===== config.mk =====
export PLATFORM = ihp-sg13g2
export DESIGN_NAME = mux_sel_skid
export DESIGN_NICKNAME = d
export VERILOG_FILES = /design/src/rtl/mux_pkg.sv /design/src/rtl/skid_buf2.sv /design/src/rtl/mux_sel_skid.sv
export SDC_FILE = /design/constraint.sdc
export NUM_CORES = 1
export LEC_CHECK = 0
export ABC_CLOCK_PERIOD_IN_PS = 800
export BUFFER_PORTS_ARGS = -buffer_cell sg13g2_buf_1
export CAP_MARGIN = 0
export CORE_MARGIN = 25
export CORE_UTILIZATION = 46
export CTS_BUF_LIST = sg13g2_buf_4 sg13g2_buf_8 sg13g2_buf_16
export CTS_CLUSTER_DIAMETER = 150
export DETAILED_ROUTE_END_ITERATION = 7
export PLACE_DENSITY = 0.78
export SYNTH_ARGS = -nofsm -noshare
export SYNTH_HDL_FRONTEND = slang
export SYNTH_SLANG_ARGS = --single-unit

===== constraint.sdc =====
create_clock -name clk -period 0.8 [get_ports clk]
set_input_delay 0.04 -clock clk [delete_from_list [all_inputs] [get_ports clk]]
set_output_delay 0.04 -clock clk [all_outputs]
set_load 0.02 [all_outputs]

===== src/rtl/mux_pkg.sv =====
// Shared definitions for the registered source-select mux: parameter checks,
// select-code helpers and source classification.
`default_nettype none

package mux_pkg;

  // Ceiling log2 used to check that the select field can address every source.
  function automatic int clog2(input int n);
    int r;
    int v;
    r = 0;
    v = n - 1;
    while (v > 0) begin
      r = r + 1;
      v = v >> 1;
    end
    return r;
  endfunction

  // The narrow source always occupies the code just above the full-width inputs.
  function automatic int sel_narrow(input int num_in);
    return num_in;
  endfunction

  typedef enum logic [1:0] {
    SRC_WIDE    = 2'd0,
    SRC_NARROW  = 2'd1,
    SRC_ILLEGAL = 2'd2
  } src_kind_e;

endpackage

`default_nettype wire


===== src/rtl/skid_buf2.sv =====
// Generic 2-entry valid/ready register pair: main register drives the output,
// skid register catches the word accepted while the consumer stalls.
`default_nettype none

module skid_buf2
  import mux_pkg::*;
#(
  parameter int WIDTH = 8
) (
  input  logic             clk,
  input  logic             rst_n,
  input  logic [WIDTH-1:0] in_data,
  input  logic             in_valid,
  output logic             in_ready,
  output logic [WIDTH-1:0] out_data,
  output logic             out_valid,
  input  logic             out_ready
);

  typedef struct packed {
    logic             valid;
    logic [WIDTH-1:0] data;
  } entry_t;

  entry_t m_q, s_q, m_d, s_d;
  entry_t new_entry;
  logic   rdy_q;
  logic   acc, pop;

  assign acc       = in_valid & rdy_q;
  assign pop       = m_q.valid & out_ready;
  assign new_entry = '{valid: 1'b1, data: in_data};

  always_comb begin
    m_d = m_q;
    s_d = s_q;
    if (!m_q.valid || pop) begin
      if (s_q.valid) begin
        m_d       = s_q;
        s_d.valid = 1'b0;
        if (acc) s_d = new_entry;
      end else if (acc) begin
        m_d = new_entry;
      end else begin
        m_d.valid = 1'b0;
      end
    end else if (acc) begin
      s_d = new_entry;
    end
  end

  // Ready is registered from the next skid state so out_ready never reaches in_ready combinationally.
  always_ff @(posedge clk or negedge rst_n) begin
    if (!rst_n) begin
      m_q   <= '0;
      s_q   <= '0;
      rdy_q <= 1'b1;
    end else begin
      m_q   <= m_d;
      s_q   <= s_d;
      rdy_q <= !s_d.valid;
    end
  end

  assign in_ready  = rdy_q;
  assign out_data  = m_q.data;
  assign out_valid = m_q.valid;

endmodule

`default_nettype wire


===== src/rtl/mux_sel_skid.sv =====
// Registered source mux: picks one of NUM_IN words or the zero-extended narrow
// field, buffers it behind a 2-entry skid, and flags illegal select codes.
`default_nettype none

module mux_sel_skid
  import mux_pkg::*;
#(
  parameter int WIDTH    = 8,
  parameter int NUM_IN   = 2,
  parameter int NARROW_W = 2,
  parameter int SEL_W    = 2
) (
  input  logic                    clk,
  input  logic                    rst_n,
  input  logic [NUM_IN*WIDTH-1:0] in_bus,
  input  logic [NARROW_W-1:0]     in_narrow,
  input  logic [SEL_W-1:0]        sel,
  input  logic                    in_valid,
  output logic                    in_ready,
  output logic [WIDTH-1:0]        out_data,
  output logic                    out_valid,
  input  logic                    out_ready,
  output logic                    sel_err,
  input  logic                    err_clr
);

  localparam logic [SEL_W-1:0] SEL_NARROW = SEL_W'(sel_narrow(NUM_IN));

  if (SEL_W < clog2(NUM_IN + 1) || NARROW_W > WIDTH) begin : g_bad_params
    $error("mux_sel_skid: SEL_W too small for NUM_IN+1 codes, or NARROW_W > WIDTH");
  end

  logic [WIDTH-1:0] narrow_ext;
  logic [WIDTH-1:0] sel_data;
  src_kind_e        kind;
  logic             acc;

  assign narrow_ext = WIDTH'(in_narrow);

  // Codes above the narrow slot still forward the narrow field, but are flagged.
  always_comb begin
    sel_data = narrow_ext;
    kind     = (sel > SEL_NARROW) ? SRC_ILLEGAL : SRC_NARROW;
    for (int k = 0; k < NUM_IN; k++) begin
      if (sel == SEL_W'(k)) begin
        sel_data = in_bus[k*WIDTH +: WIDTH];
        kind     = SRC_WIDE;
      end
    end
  end

  assign acc = in_valid & in_ready;

  // Set has priority over clear so an illegal accept is never lost.
  always_ff @(posedge clk or negedge rst_n) begin
    if (!rst_n) begin
      sel_err <= 1'b0;
    end else if (acc && kind == SRC_ILLEGAL) begin
      sel_err <= 1'b1;
    end else if (err_clr) begin
      sel_err <= 1'b0;
    end
  end

  skid_buf2 #(
    .WIDTH (WIDTH)
  ) u_skid (
    .clk       (clk),
    .rst_n     (rst_n),
    .in_data   (sel_data),
    .in_valid  (in_valid),
    .in_ready  (in_ready),
    .out_data  (out_data),
    .out_valid (out_valid),
    .out_ready (out_ready)
  );

endmodule

`default_nettype wire


=== After elaboration in Yosys (flattened, before gate mapping) ===
Index checks and enable logic that the tools add are counted.

* Multiplexer cells: 14
* Reduce and logical (&&, ||, !) cells: 10
* Bitwise logic cells: 2
* Equal/unequal tests: 4
* Order comparisons: 1

{| class="wikitable"
|+ Operator list
! kind !! count
|-
| 9-bit two-way mux || 5
|-
| 8-bit two-way mux || 3
|-
| 2-bit two-way mux || 3
|-
| 2-bit nonzero test || 3
|-
| 1-bit two-way mux || 3
|-
| 3-bit AND reduction || 1
|-
| 1-bit AND || 2
|-
| 2-bit by 1-bit == test with 1-bit output, second input constant || 1
|-
| 2-bit == test, second input constant || 1
|-
| 2-bit greater-than comparator, second input constant || 1
|-
| 1-bit zero test || 2
|-
| 2-bit zero test || 1
|-
| 2-bit by 1-bit inequality test with 1-bit output, second input constant || 1
|-
| 2-bit inequality test, second input constant || 1
|-
| 2-bit AND reduction || 1
|-
| 1-bit logical AND || 1
|-
| 1-bit logical OR || 1
|}

* Output and inout port bits: 11
* Flip-flop bits (word level): 20
* Input port bits: 25
* Word-level logic and storage cells: 37

=== Depth between registers and ports, before layout ===
Gate-level depths: netlist of run 1.

* Depth after elaboration: 7
* Mapped depth: 6
* Mapped depth without buffers: 4

=== Cells and area by module ===
From an unflattened synthesis of run 1, not the netlist that was laid out.

* Cell total of the unflattened synthesis: 84
* Area total of the unflattened synthesis: 1847.1 µm²

{| class="wikitable"
|+ By module, submodules not included
! module !! sequential area each (µm²) !! times used !! cells an instance !! area an instance (µm²)
|-
| skid_buf2 || 930.8 || 1 || 56 || 1500.5
|-
| mux_sel_skid || 49.0 || 1 || 28 || 346.6
|}

=== Least setup slack after synthesis of run 1 ===
OpenSTA, ideal clock, no wires.

* Path kind: reg-to-reg
* Start: reg u_skid.m_q, in the netlist u_skid.out_valid
* End: reg u_skid.s_q[0] (netlist name)
* Buffers on the path: 2
* Slack: -1 ps
* Period minus slack after synthesis: 801 ps
* Data required time: 673 ps
* Setup time: 127 ps
* Arrival time: 674 ps
* Cell stages (with the launch flop): 6
* Path through: dfrbpq_1 > nor2b_1 > o21ai_1 > buf_4 > buf_8 > o21ai_1

* Cells in the longest elaborated chain, start to end: 4
* Elaborated cells on any way between the ends: 7
* Those cells by class: eq/ne (1); mux (1); bitwise (1); reduce/logical (4)

{| class="wikitable"
|+ RTL lines
! element !! RTL line !! text
|-
| from (decl) || skid_buf2.sv:25 || <nowiki>entry_t m_q, s_q, m_d, s_d;</nowiki>
|-
| from (signal assigned) || skid_buf2.sv:59 || <nowiki>m_q <= m_d;</nowiki>
|-
| 1-bit AND or 1-bit zero test (tied branches) || skid_buf2.sv:31, skid_buf2.sv:37 ||
|-
| 1-bit logical OR (*) || skid_buf2.sv:37 || <nowiki>if (!m_q.valid || pop) begin</nowiki>
|-
| 2-bit by 1-bit inequality test with 1-bit output (no line) or 2-bit nonzero test (tied branches) || -- ||
|-
| 3-bit AND reduction (no line) || -- ||
|-
| to (signal assigned) || skid_buf2.sv:56 || <nowiki>s_q <= '0;</nowiki>
|-
| to (signal assigned) || skid_buf2.sv:60 || <nowiki>s_q <= s_d;</nowiki>
|-
| to (decl) || skid_buf2.sv:25 ||
|}

Mark *: on every way between the ends. The rest lies on a longest branch, timed or not.
A chain may end at the register's enable or synchronous reset.

=== Final worst setup path of run 1 ===
* Start: reg u_skid.m_q, in the netlist u_skid.out_valid
* End: reg u_skid.s_q[3] (netlist name)

Same word-level chain as after synthesis.

==> results of run 1 <==
-- how the worst max path moves through the flow --
stage,startpoint,to,slack (ps)
finish,u_skid.out_valid,u_skid.s_q[3],-40
CTS,u_skid.out_valid,u_skid.s_q[4],-40
floorplan,u_skid.out_valid,u_skid.s_q[3],20
global route,u_skid.out_valid,u_skid.s_q[3],-100
global placement,u_skid.out_valid,u_skid.s_q[6],-10
detailed placement,u_skid.out_valid,u_skid.s_q[1],-60
-- what timing repair did --
| action | CTS | global route |
|---|---|---|
| pin swaps | 5 | 3 |
| hold endpoints to repair | 1 | 0 |
| setup buffers | 8 | 0 |
| hold buffers | 1 | 0 |
| gates resized for setup | 4 | 3 |
| endpoints found under the setup margin | 16 | 18 |
-- synthesized netlist by cell type, drive strengths merged --
library cell	n
or3	1
nand3	1
nand2b	9
buf	7
inv	3
mux2	16
o21ai	24
or2	1
dfrbpq	20
nor2b	2
nand2	16
-- cell type report --
| type | instances | area share (%) |
|---|---|---|
| multi-input cells | 70 | 34.0 |
| repair buffers | 60 | 20.3 |
| clock inverters | 3 | 0.685 |
| flip-flops and latches | 20 | 41.3 |
| clock buffers | 5 | 3.05 |
| inverters | 3 | 0.685 |
-- worst register-to-register path, delay by kind of cell, from the launching register on --
| family | cells | stage delay [ps] |
|---|---|---|
| flip-flops | 1 | 190 |
| buffers and inverters | 1 | 180 |
| AND/OR/NAND/NOR | 2 | 130 |
| AO/OA/AOI/OAI | 2 | 210 |
-- logic make-up after synthesis --
group,share of synthesized area [%]
DFF,51.4
buffers and inverters,6.95
and+or+nand+nor,15.0
AOI/OAI and AO/OA,11.4
muxes,15.2
-- power groups by stage --
stage | sequential (W) | clock, W | combinational, W
after floorplan | 0.00214 | 0 | 0.000647
after global placement | 0.00206 | 0 | 0.000968
after detailed placement | 0.00207 | 0 | 0.00101
after CTS | 0.00206 | 0.000475 | 0.00108
after global routing | 0.00210 | 0.000512 | 0.00120
final | 0.00206 | 0.000461 | 0.00109
-- flip-flops by register name, indices dropped and copies added, names as in the netlist --
signal	flops
u_skid.out_data	8
u_skid.in_ready	1
u_skid.out_valid	1
u_skid.s_q	9
sel_err	1
-- metrics by stage --
| step | setup WS (ps) | cells |
|---|---|---|
| floorplan | 24.4 | 100 |
| finish | -36.0 | 161 |
| global route | -105 | 161 |
| detailed placement | -55.7 | 144 |
| global placement | -12.4 | 144 |
| CTS | -40.6 | 161 |
-- routing by layer --
metal	vias to the layer above	share of wire, %	track usage [%]
Metal3	10	50	7.23
Metal4	0	2.5	0
Metal1	474	-	-
Metal2	348	48	9.38
Metal5	-	0	0
==> flow_summary.ini, run 1 <==
[status]
outcome = finished, violations left
failed_checks = setup timing

[timing]
timing.final.crit_share_pct = 104
setup_tns_ps = -228
layout_min_cycle_time_ps = 836
report.final.hold_viol_count = 0
rsz0062_at_grt = yes
finalSetupViolCount = 12
tightestPinTransition_ps = 203
fin_ws_ps = -36.0
fmax_mhz = 1200
skew_ps = 3.66
maxSlewViolCount = 0
slew_headroom_pct = 91.9
hold_slack_ps = 90.4
drv_fanout = 0

[grt]
grt_overflow_total = 0
grt_pass1_wl_um = 5540
antenna_found_initial = 0
grt_usage_pct = 4.10
grt_max_degree = 9
grt_pass1_vias = 922

[min_path]
min_to = sel_err
holdCritStartpoint = sel[1]
min_delay_path_depth = 3
min_path_type = input pin to flop

[power_and_ir_drop]
p_sw_share_pct = 25.3
p_sw_w = 0.000914
powerDensity_nw_per_um2 = 1520
pwr-share-comb_pct = 30.3
pwr-share-seq_pct = 57.0
pwr-share-clk_pct = 12.7
power_leakage_nw = 104
cellInternalPower_w = 0.00270
ir_drop_uv = 15600
finalPower_w = 0.00362

[cells_and_area]
final_util_pct = 61.7
n_antenna_cell = 0
area_delta_synth_final_pct = 24.9
drive_gt1_share_pct = 16.8
num-fill-cells = 216
nNetsFinal = 185
multiInputGateArea_um2 = 809
final_area_um2 = 2380
final_cell_mix = buf_1 (51), o21ai_1 (24), dfrbpq_1 (18)
mostFrequentLayoutCell = buf_1
seq_area_um2 = 983

[clocking]
cts-buffers-inserted = 5
clockRootBuffer = buf_4
ctsHtreeMaxLevel = 2
clockBufferDepth = 2
clk_latency_ps = 180
clock-sinks = 20
cts_tree = done
clkTransAtPathRegs_ps = 40

[synthesis]
synth_warnings = 1
ys_top_cells_by_area = dfrbpq_1 (51%), mux2_1 (15%), o21ai_1 (11%)
ys_types = 17
syn-cell-area_um2 = 1910
synth_nets = 125
synth_top_area_share_pct = 51.4
synth_cells = 100
synth_largest_area_cell = dfrbpq_1
avgSynthCellArea_um2 = 19.1
synth_seq_area_share_pct = 51.4
synth-seq-cells = 20

[worst_setup_path]
path_delay_family = compound AO/OA/AOI/OAI gates
path_depth = 5
regToRegEndpoint = u_skid.s_q[3]
worst-path-buf-inv = 1
cp_common_cell = o21ai_1
reg2reg_slack_ps = -40
crit_required_ps = 860
critPathLaunchType = flop
cp_max_fo = 8
critPathKind = flop to flop
r2r_cells = 5
cpPeakStageDelay_ps = 190
path_cells = nor2b_2, o21ai_1, buf_4, nand2_2, o21ai_1
cp_slowest_cell = dfrbpq_2
reg2reg_from = u_skid.out_valid
endpoint_kind = flop
arrival_ps = 890

[floorplanning]
taps = 0
fp.dieH_um = 114
die_area_um2 = 13100
ioPinCount = 36
die_w_um = 114
core_region_area_um2 = 3860
num_rows = 16
initial_utilization_pct = 49.4

[place]
io_buffers = 35
hpwl_um = 3090
postPlaceCellArea_um2 = 2190
gp_congestion = 0.556

[route]
avgRoutedWirePerCell_um = 22.3
viasPerCell = 5.17
vias = 832
ant_nets = 0
drt_iter0_drc = 38
first_pass_iters = 4
wl_metal3_um = 1780
drt-total-wl_um = 3590
drc = 0
drt-metal2-wl_um = 1720
dr_wl_metal4_um = 88

[run]
drv_cap = 0
Note: power is estimated with default switching activity, not from simulation.
==> run 2, diff against run 1 <==
==> constraint.sdc (replaced) <==
create_clock -name clk -period 0.8 [get_ports clk]
set_input_delay 0.04 -clock clk [delete_from_list [all_inputs] [get_ports clk]]
set_output_delay 0.04 -clock clk [all_outputs]
set_load 0.1 [all_outputs]
==> run 2 against run 1 <==
  * The flow still finishes with violations (setup timing)
  * Sequential power barely moved
  * Clock power up 2%
  * Critical endpoint is now u_skid.s_q[2]
  * Register-to-register slack improved by 40 ps
  * Worst hold slack better by 29 ps
  * Power grew 22%
  * Non-clock buffer count decreased by 3
  * Core utilization rose by 2.3 points
  * Global-route usage up 0.18 points
==> flow_summary.ini, run 2 (synthesis gave the netlist of run 1 again) <==
[route]
avgRoutedWirePerCell_um = 23.3
ant_nets = 0
drc = 0
drt-total-wl_um = 3680
drt_iter0_drc = 30
vias = 823
first_pass_iters = 4
viasPerCell = 5.21
wl_metal3_um = 1750
dr_wl_metal4_um = 21
drt-metal2-wl_um = 1910

[timing]
setup_tns_ps = -0.508
tightestPinTransition_ps = 216
fmax_mhz = 1250
drv_fanout = 0
slew_headroom_pct = 91.4
report.final.hold_viol_count = 0
finalSetupViolCount = 2
skew_ps = 5.14
maxSlewViolCount = 0
rsz0062_at_grt = yes
timing.final.crit_share_pct = 100
fin_ws_ps = -0.494
layout_min_cycle_time_ps = 800

[power_and_ir_drop]
p_sw_share_pct = 34.7
p_sw_w = 0.00153
finalPower_w = 0.00441
pwr-share-seq_pct = 47.4
pwr-share-clk_pct = 10.6
cellInternalPower_w = 0.00288
powerDensity_nw_per_um2 = 1790
pwr-share-comb_pct = 41.9
power_leakage_nw = 106
ir_drop_uv = 12900

[grt]
grt_pass1_vias = 918
grt_pass1_wl_um = 5780
antenna_found_initial = 0
grt_max_degree = 9
grt_overflow_total = 0
grt_usage_pct = 4.27

[cells_and_area]
drive_gt1_share_pct = 26.6
mostFrequentLayoutCell = buf_1
nNetsFinal = 182
area_delta_synth_final_pct = 29.5
top_register = u_skid.s_q
final_cell_mix = buf_1 (36), o21ai_1 (24), dfrbpq_1 (17)
largest_register_ffs = 9
num-fill-cells = 194
layoutNonFillerInstCount = 158
n_antenna_cell = 0

[clocking]
clockBufferDepth = 2
cts_tree = done
clkTransAtPathRegs_ps = 40
clockRootBuffer = buf_4
ctsHtreeMaxLevel = 2
clk_latency_ps = 190
cts-buffers-inserted = 5
clock-sinks = 20

[floorplanning]
taps = 0
num_rows = 16
initial_utilization_pct = 49.4
ioPinCount = 36
fp.dieH_um = 114
core_region_area_um2 = 3860
die_area_um2 = 13100
die_w_um = 114

[status]
failed_checks = setup timing
outcome = finished, violations left

[min_path]
holdCritStartpoint = out_ready
min_path_type = input pin to flop

[worst_setup_path]
cp_max_fo = 8
arrival_ps = 860
critPathLaunchType = flop
worstSetupStartpoint = u_skid.out_valid
crit_required_ps = 860
endpoint_kind = flop
reg2reg_from = u_skid.out_valid
critPathKind = flop to flop

[place]
gp_congestion = 0.554
io_buffers = 35
hpwl_um = 3150
place_inst = 144

[run]
drv_cap = 0
[run 2: cell types whose count changed in the layout (fill, tap and decap cells not counted), moves of 2 or more]
cell and change:
nand2_1 -2, buf_4 +9, nand2_2 +2, buf_1 -15
buf_8 +2
[run 2: cell type report]
| cell class | count | area [µm²] | share of cell area (%) |
|---|---|---|---|
| flip-flops and latches | 20 | 985 | 39.9 |
| multi-input cells | 70 | 816 | 33.1 |
| repair buffers | 57 | 562 | 22.8 |
| clock buffers | 5 | 72.6 | 2.94 |
| clock inverters | 3 | 16.3 | 0.661 |
| inverters | 3 | 16.3 | 0.661 |
[run 2: power groups by stage]
stage / Combinational (W) / Clock (W) / Sequential (W)
final: 0.00185 / 0.000469 / 0.00209
after global routing: 0.00197 / 0.000532 / 0.00213
after CTS: 0.00184 / 0.000482 / 0.00209
after detailed placement: 0.00181 / 0 / 0.00210
after global placement: 0.00177 / 0 / 0.00207
after floorplan: 0.000716 / 0 / 0.00268
[run 2: what timing repair did]
| item | CTS | global route |
|---|---|---|
| gates cloned | 0 | 0 |
| endpoints found under the setup margin | 6 | 16 |
| hold endpoints to repair | 1 | 0 |
| resized for setup | 4 | 3 |
| setup buffers | 1 | 4 |
| pin swaps | 2 | 4 |
| hold buffers | 1 | 0 |
[run 2: final timing paths]
path	slack, ps	depth (start not counted)	end
max	-0.5	5	u_skid.s_q[2]
max in group asynchronous	450	2	u_skid.out_data[6]
min	120	3	u_skid.in_ready
max reg2reg	-0.5	5	u_skid.s_q[2]
min reg2reg	290	2	u_skid.s_q[4]
min in group asynchronous	150	1	u_skid.s_q[7]
[run 2: per-layer routing]
metal	GRT usage [%]	share of wire [%]	vias to the layer above
Metal5	0	0	-
Metal4	0	0.57	0
Metal3	7.03	48	6
Metal2	10.5	52	348
Metal1	-	-	469
[run 2: through the flow]
step           util (%)  setup WS [ps]  hold WS, ps  instance area [µm²]
2_1_floorplan         -           -117          121                 1920
3_3_place_gp       59.7          0.867          180                 2310
3_5_place_dp       59.7          -20.6          184                 2310
4_1_cts            63.0           1.25          110                 2430
5_1_grt            64.0          -60.9          119                 2470
6_report           64.0         -0.494          119                 2470
[run 2: critical path, stage by stage (launching register included)]
cell and delay [ps]:
dfrbpq_2 190, nor2b_2 90, o21ai_1 140, buf_4 170, nand2_2 50, o21ai_1 40
==> run 3, diff against run 2 <==
--- a/config.mk
+++ b/config.mk
@@ -8,12 +8,14 @@
 export ABC_CLOCK_PERIOD_IN_PS = 800
 export BUFFER_PORTS_ARGS = -buffer_cell sg13g2_buf_1
 export CAP_MARGIN = 0
-export CORE_MARGIN = 25
-export CORE_UTILIZATION = 46
+export CELL_PAD_IN_SITES_DETAIL_PLACEMENT = 1
+export CELL_PAD_IN_SITES_GLOBAL_PLACEMENT = 2
+export CORE_MARGIN = 22
+export CORE_UTILIZATION = 30
 export CTS_BUF_LIST = sg13g2_buf_4 sg13g2_buf_8 sg13g2_buf_16
 export CTS_CLUSTER_DIAMETER = 150
 export DETAILED_ROUTE_END_ITERATION = 7
-export PLACE_DENSITY = 0.78
+export PLACE_DENSITY = 0.77
 export SYNTH_ARGS = -nofsm -noshare
 export SYNTH_HDL_FRONTEND = slang
 export SYNTH_SLANG_ARGS = --single-unit
==> run 3 against run 2 <==
  * The flow still finishes with violations (setup timing)
  * Non-clock buffer count stayed put
  * Core utilization fell by 23 points
  * Flip-flop and latch count stayed put
  * Via count grew 7.5%
  * Worst hold slack lost 5.9 ps
  * Maximum frequency is 5.4% lower
  * Register-to-register slack worse by 50 ps
  * Die area rose by 17%
  * Cell count is the same
  * Critical path depth unchanged
  * Critical endpoint is now u_skid.s_q[6]
  * Highest routed layer unchanged
==> flow_summary.ini, run 3 (synthesis gave the netlist of run 1 again) <==
[timing]
report.final.hold_viol_count = 0
fin_ws_ps = -46.6
timing.final.crit_share_pct = 106
hold_slack_ps = 113
maxSlewViolCount = 0
finalSetupViolCount = 14
setup_tns_ps = -336
tightestPinTransition_ps = 215
slew_headroom_pct = 91.4
layout_min_cycle_time_ps = 847
fmax_mhz = 1180
rsz0062_at_grt = yes
skew_ps = 3.93
drv_fanout = 0

[worst_setup_path]
worstSetupStartpoint = u_skid.out_valid
crit_required_ps = 870
critPathKind = flop to flop
reg2reg_slack_ps = -50
arrival_ps = 920
r2r_cells = 5
path_cells = nor2b_2, o21ai_1, buf_4, buf_8, o21ai_1
cp_slowest_cell = dfrbpq_2
reg2reg_from = u_skid.out_valid
cpPeakStageDelay_ps = 190
cp_common_cell = o21ai_1
regToRegEndpoint = u_skid.s_q[6]
critPathLaunchType = flop
endpoint_kind = flop
crit_path_end = u_skid.s_q[6]
cp_max_fo = 7

[status]
outcome = finished, violations left
failed_checks = setup timing

[power_and_ir_drop]
power_leakage_nw = 218
powerDensity_nw_per_um2 = 1780
ir_drop_uv = 11700

[route]
wl_metal3_um = 1660
drt-metal2-wl_um = 2530
ant_nets = 0
drc = 0
drt_iter0_drc = 51
dr_wl_metal4_um = 54
vias = 885
viasPerCell = 5.60
first_pass_iters = 4
drt-total-wl_um = 4250
avgRoutedWirePerCell_um = 26.9

[cells_and_area]
top_register = u_skid.s_q
area_delta_synth_final_pct = 30.2
mostFrequentLayoutCell = buf_1
final_cell_mix = buf_1 (33), o21ai_1 (24), dfrbpq_1 (18)
seq_area_um2 = 983
multiInputGateArea_um2 = 809
nNetsFinal = 182
n_antenna_cell = 0
num-fill-cells = 421
final_area_um2 = 2480
largest_register_ffs = 9
final_util_pct = 41.5
drive_gt1_share_pct = 27.2

[grt]
grt_pass1_wl_um = 6760
grt_usage_pct = 4.08
grt_max_degree = 9
grt_pass1_vias = 1008
antenna_found_initial = 0
grt_overflow_total = 0

[floorplanning]
num_rows = 20
die_area_um2 = 15300
taps = 0
core_region_area_um2 = 5990
fp.dieH_um = 124
die_w_um = 124
ioPinCount = 36
initial_utilization_pct = 31.8

[run]
drv_cap = 0

[clocking]
clockBufferDepth = 2
ctsHtreeMaxLevel = 2
cts_tree = done
clkTransAtPathRegs_ps = 40
clock-sinks = 20
clk_latency_ps = 190
cts-buffers-inserted = 5
clockRootBuffer = buf_4

[place]
dpl_worst_slack_ps = -28.9
gp_congestion = 0.542
hpwl_um = 3380
postPlaceCellArea_um2 = 2320
io_buffers = 35

[min_path]
min_path_type = input pin to async pin
-- run 3: changes by cell type in the layout (fill, tap and decap cells not counted), moves of 2 or more --
cell / change
buf_1: -3
buf_2: +2
nand2_1: +2
nand2_2: -2
-- run 3: how the worst min path moves through the flow --
| stage | startpoint | end | slack (ps) | depth (start not counted) |
|---|---|---|---|---|
| after floorplan | err_clr | sel_err | 120 | 1 |
| after global placement | err_clr | sel_err | 180 | 2 |
| after detailed placement | err_clr | sel_err | 190 | 2 |
| after CTS | rst_n | u_skid.s_q[1] | 120 | 1 |
| after global routing | rst_n | u_skid.s_q[0] | 130 | 1 |
| final | rst_n | u_skid.s_q[1] | 110 | 1 |
-- run 3: routing by layer --
metal   share of wire (%)  up-vias  global-route usage, %
Metal4                1.3        0                      0
Metal2                 60      407                   11.5
Metal1                  -      469                      -
Metal5                  0        -                      0
Metal3                 39        9                   5.61
-- run 3: area by class of cell --
| type | count | area share, % |
|---|---|---|
| clock inverters | 3 | 0.658 |
| inverters | 3 | 0.731 |
| repair buffers | 57 | 23.5 |
| flip-flops and latches | 20 | 39.6 |
| clock buffers | 5 | 2.92 |
| multi-input cells | 70 | 32.6 |
-- run 3: what timing repair did --
item,CTS,global route
hold buffers,1,0
setup buffers,3,2
hold endpoints to repair,1,0
pin swaps,1,5
gates resized for setup,4,3
setup endpoints to repair,13,18
-- run 3: critical path, delay by kind of cell, from the launching register on --
kind	cells	cell delay [ps]
compound gates	2	200
simple gates	1	80
flops	1	190
buf+inv	2	240
-- run 3: per-stage QoR --
stage / cells / total power, W
global route: 158 / 0.00462
floorplan: 100 / 0.00339
detailed placement: 145 / 0.00390
CTS: 157 / 0.00445
finish: 158 / 0.00443
global placement: 145 / 0.00386
-- run 3: power breakdown --
group | switching, W | internal [W] | total, W
Combinational | 0.00117 | 0.000706 | 0.00188
Sequential | 0.000151 | 0.00192 | 0.00207
Clock | 0.000240 | 0.000241 | 0.000481
Total | 0.00156 | 0.00286 | 0.00443
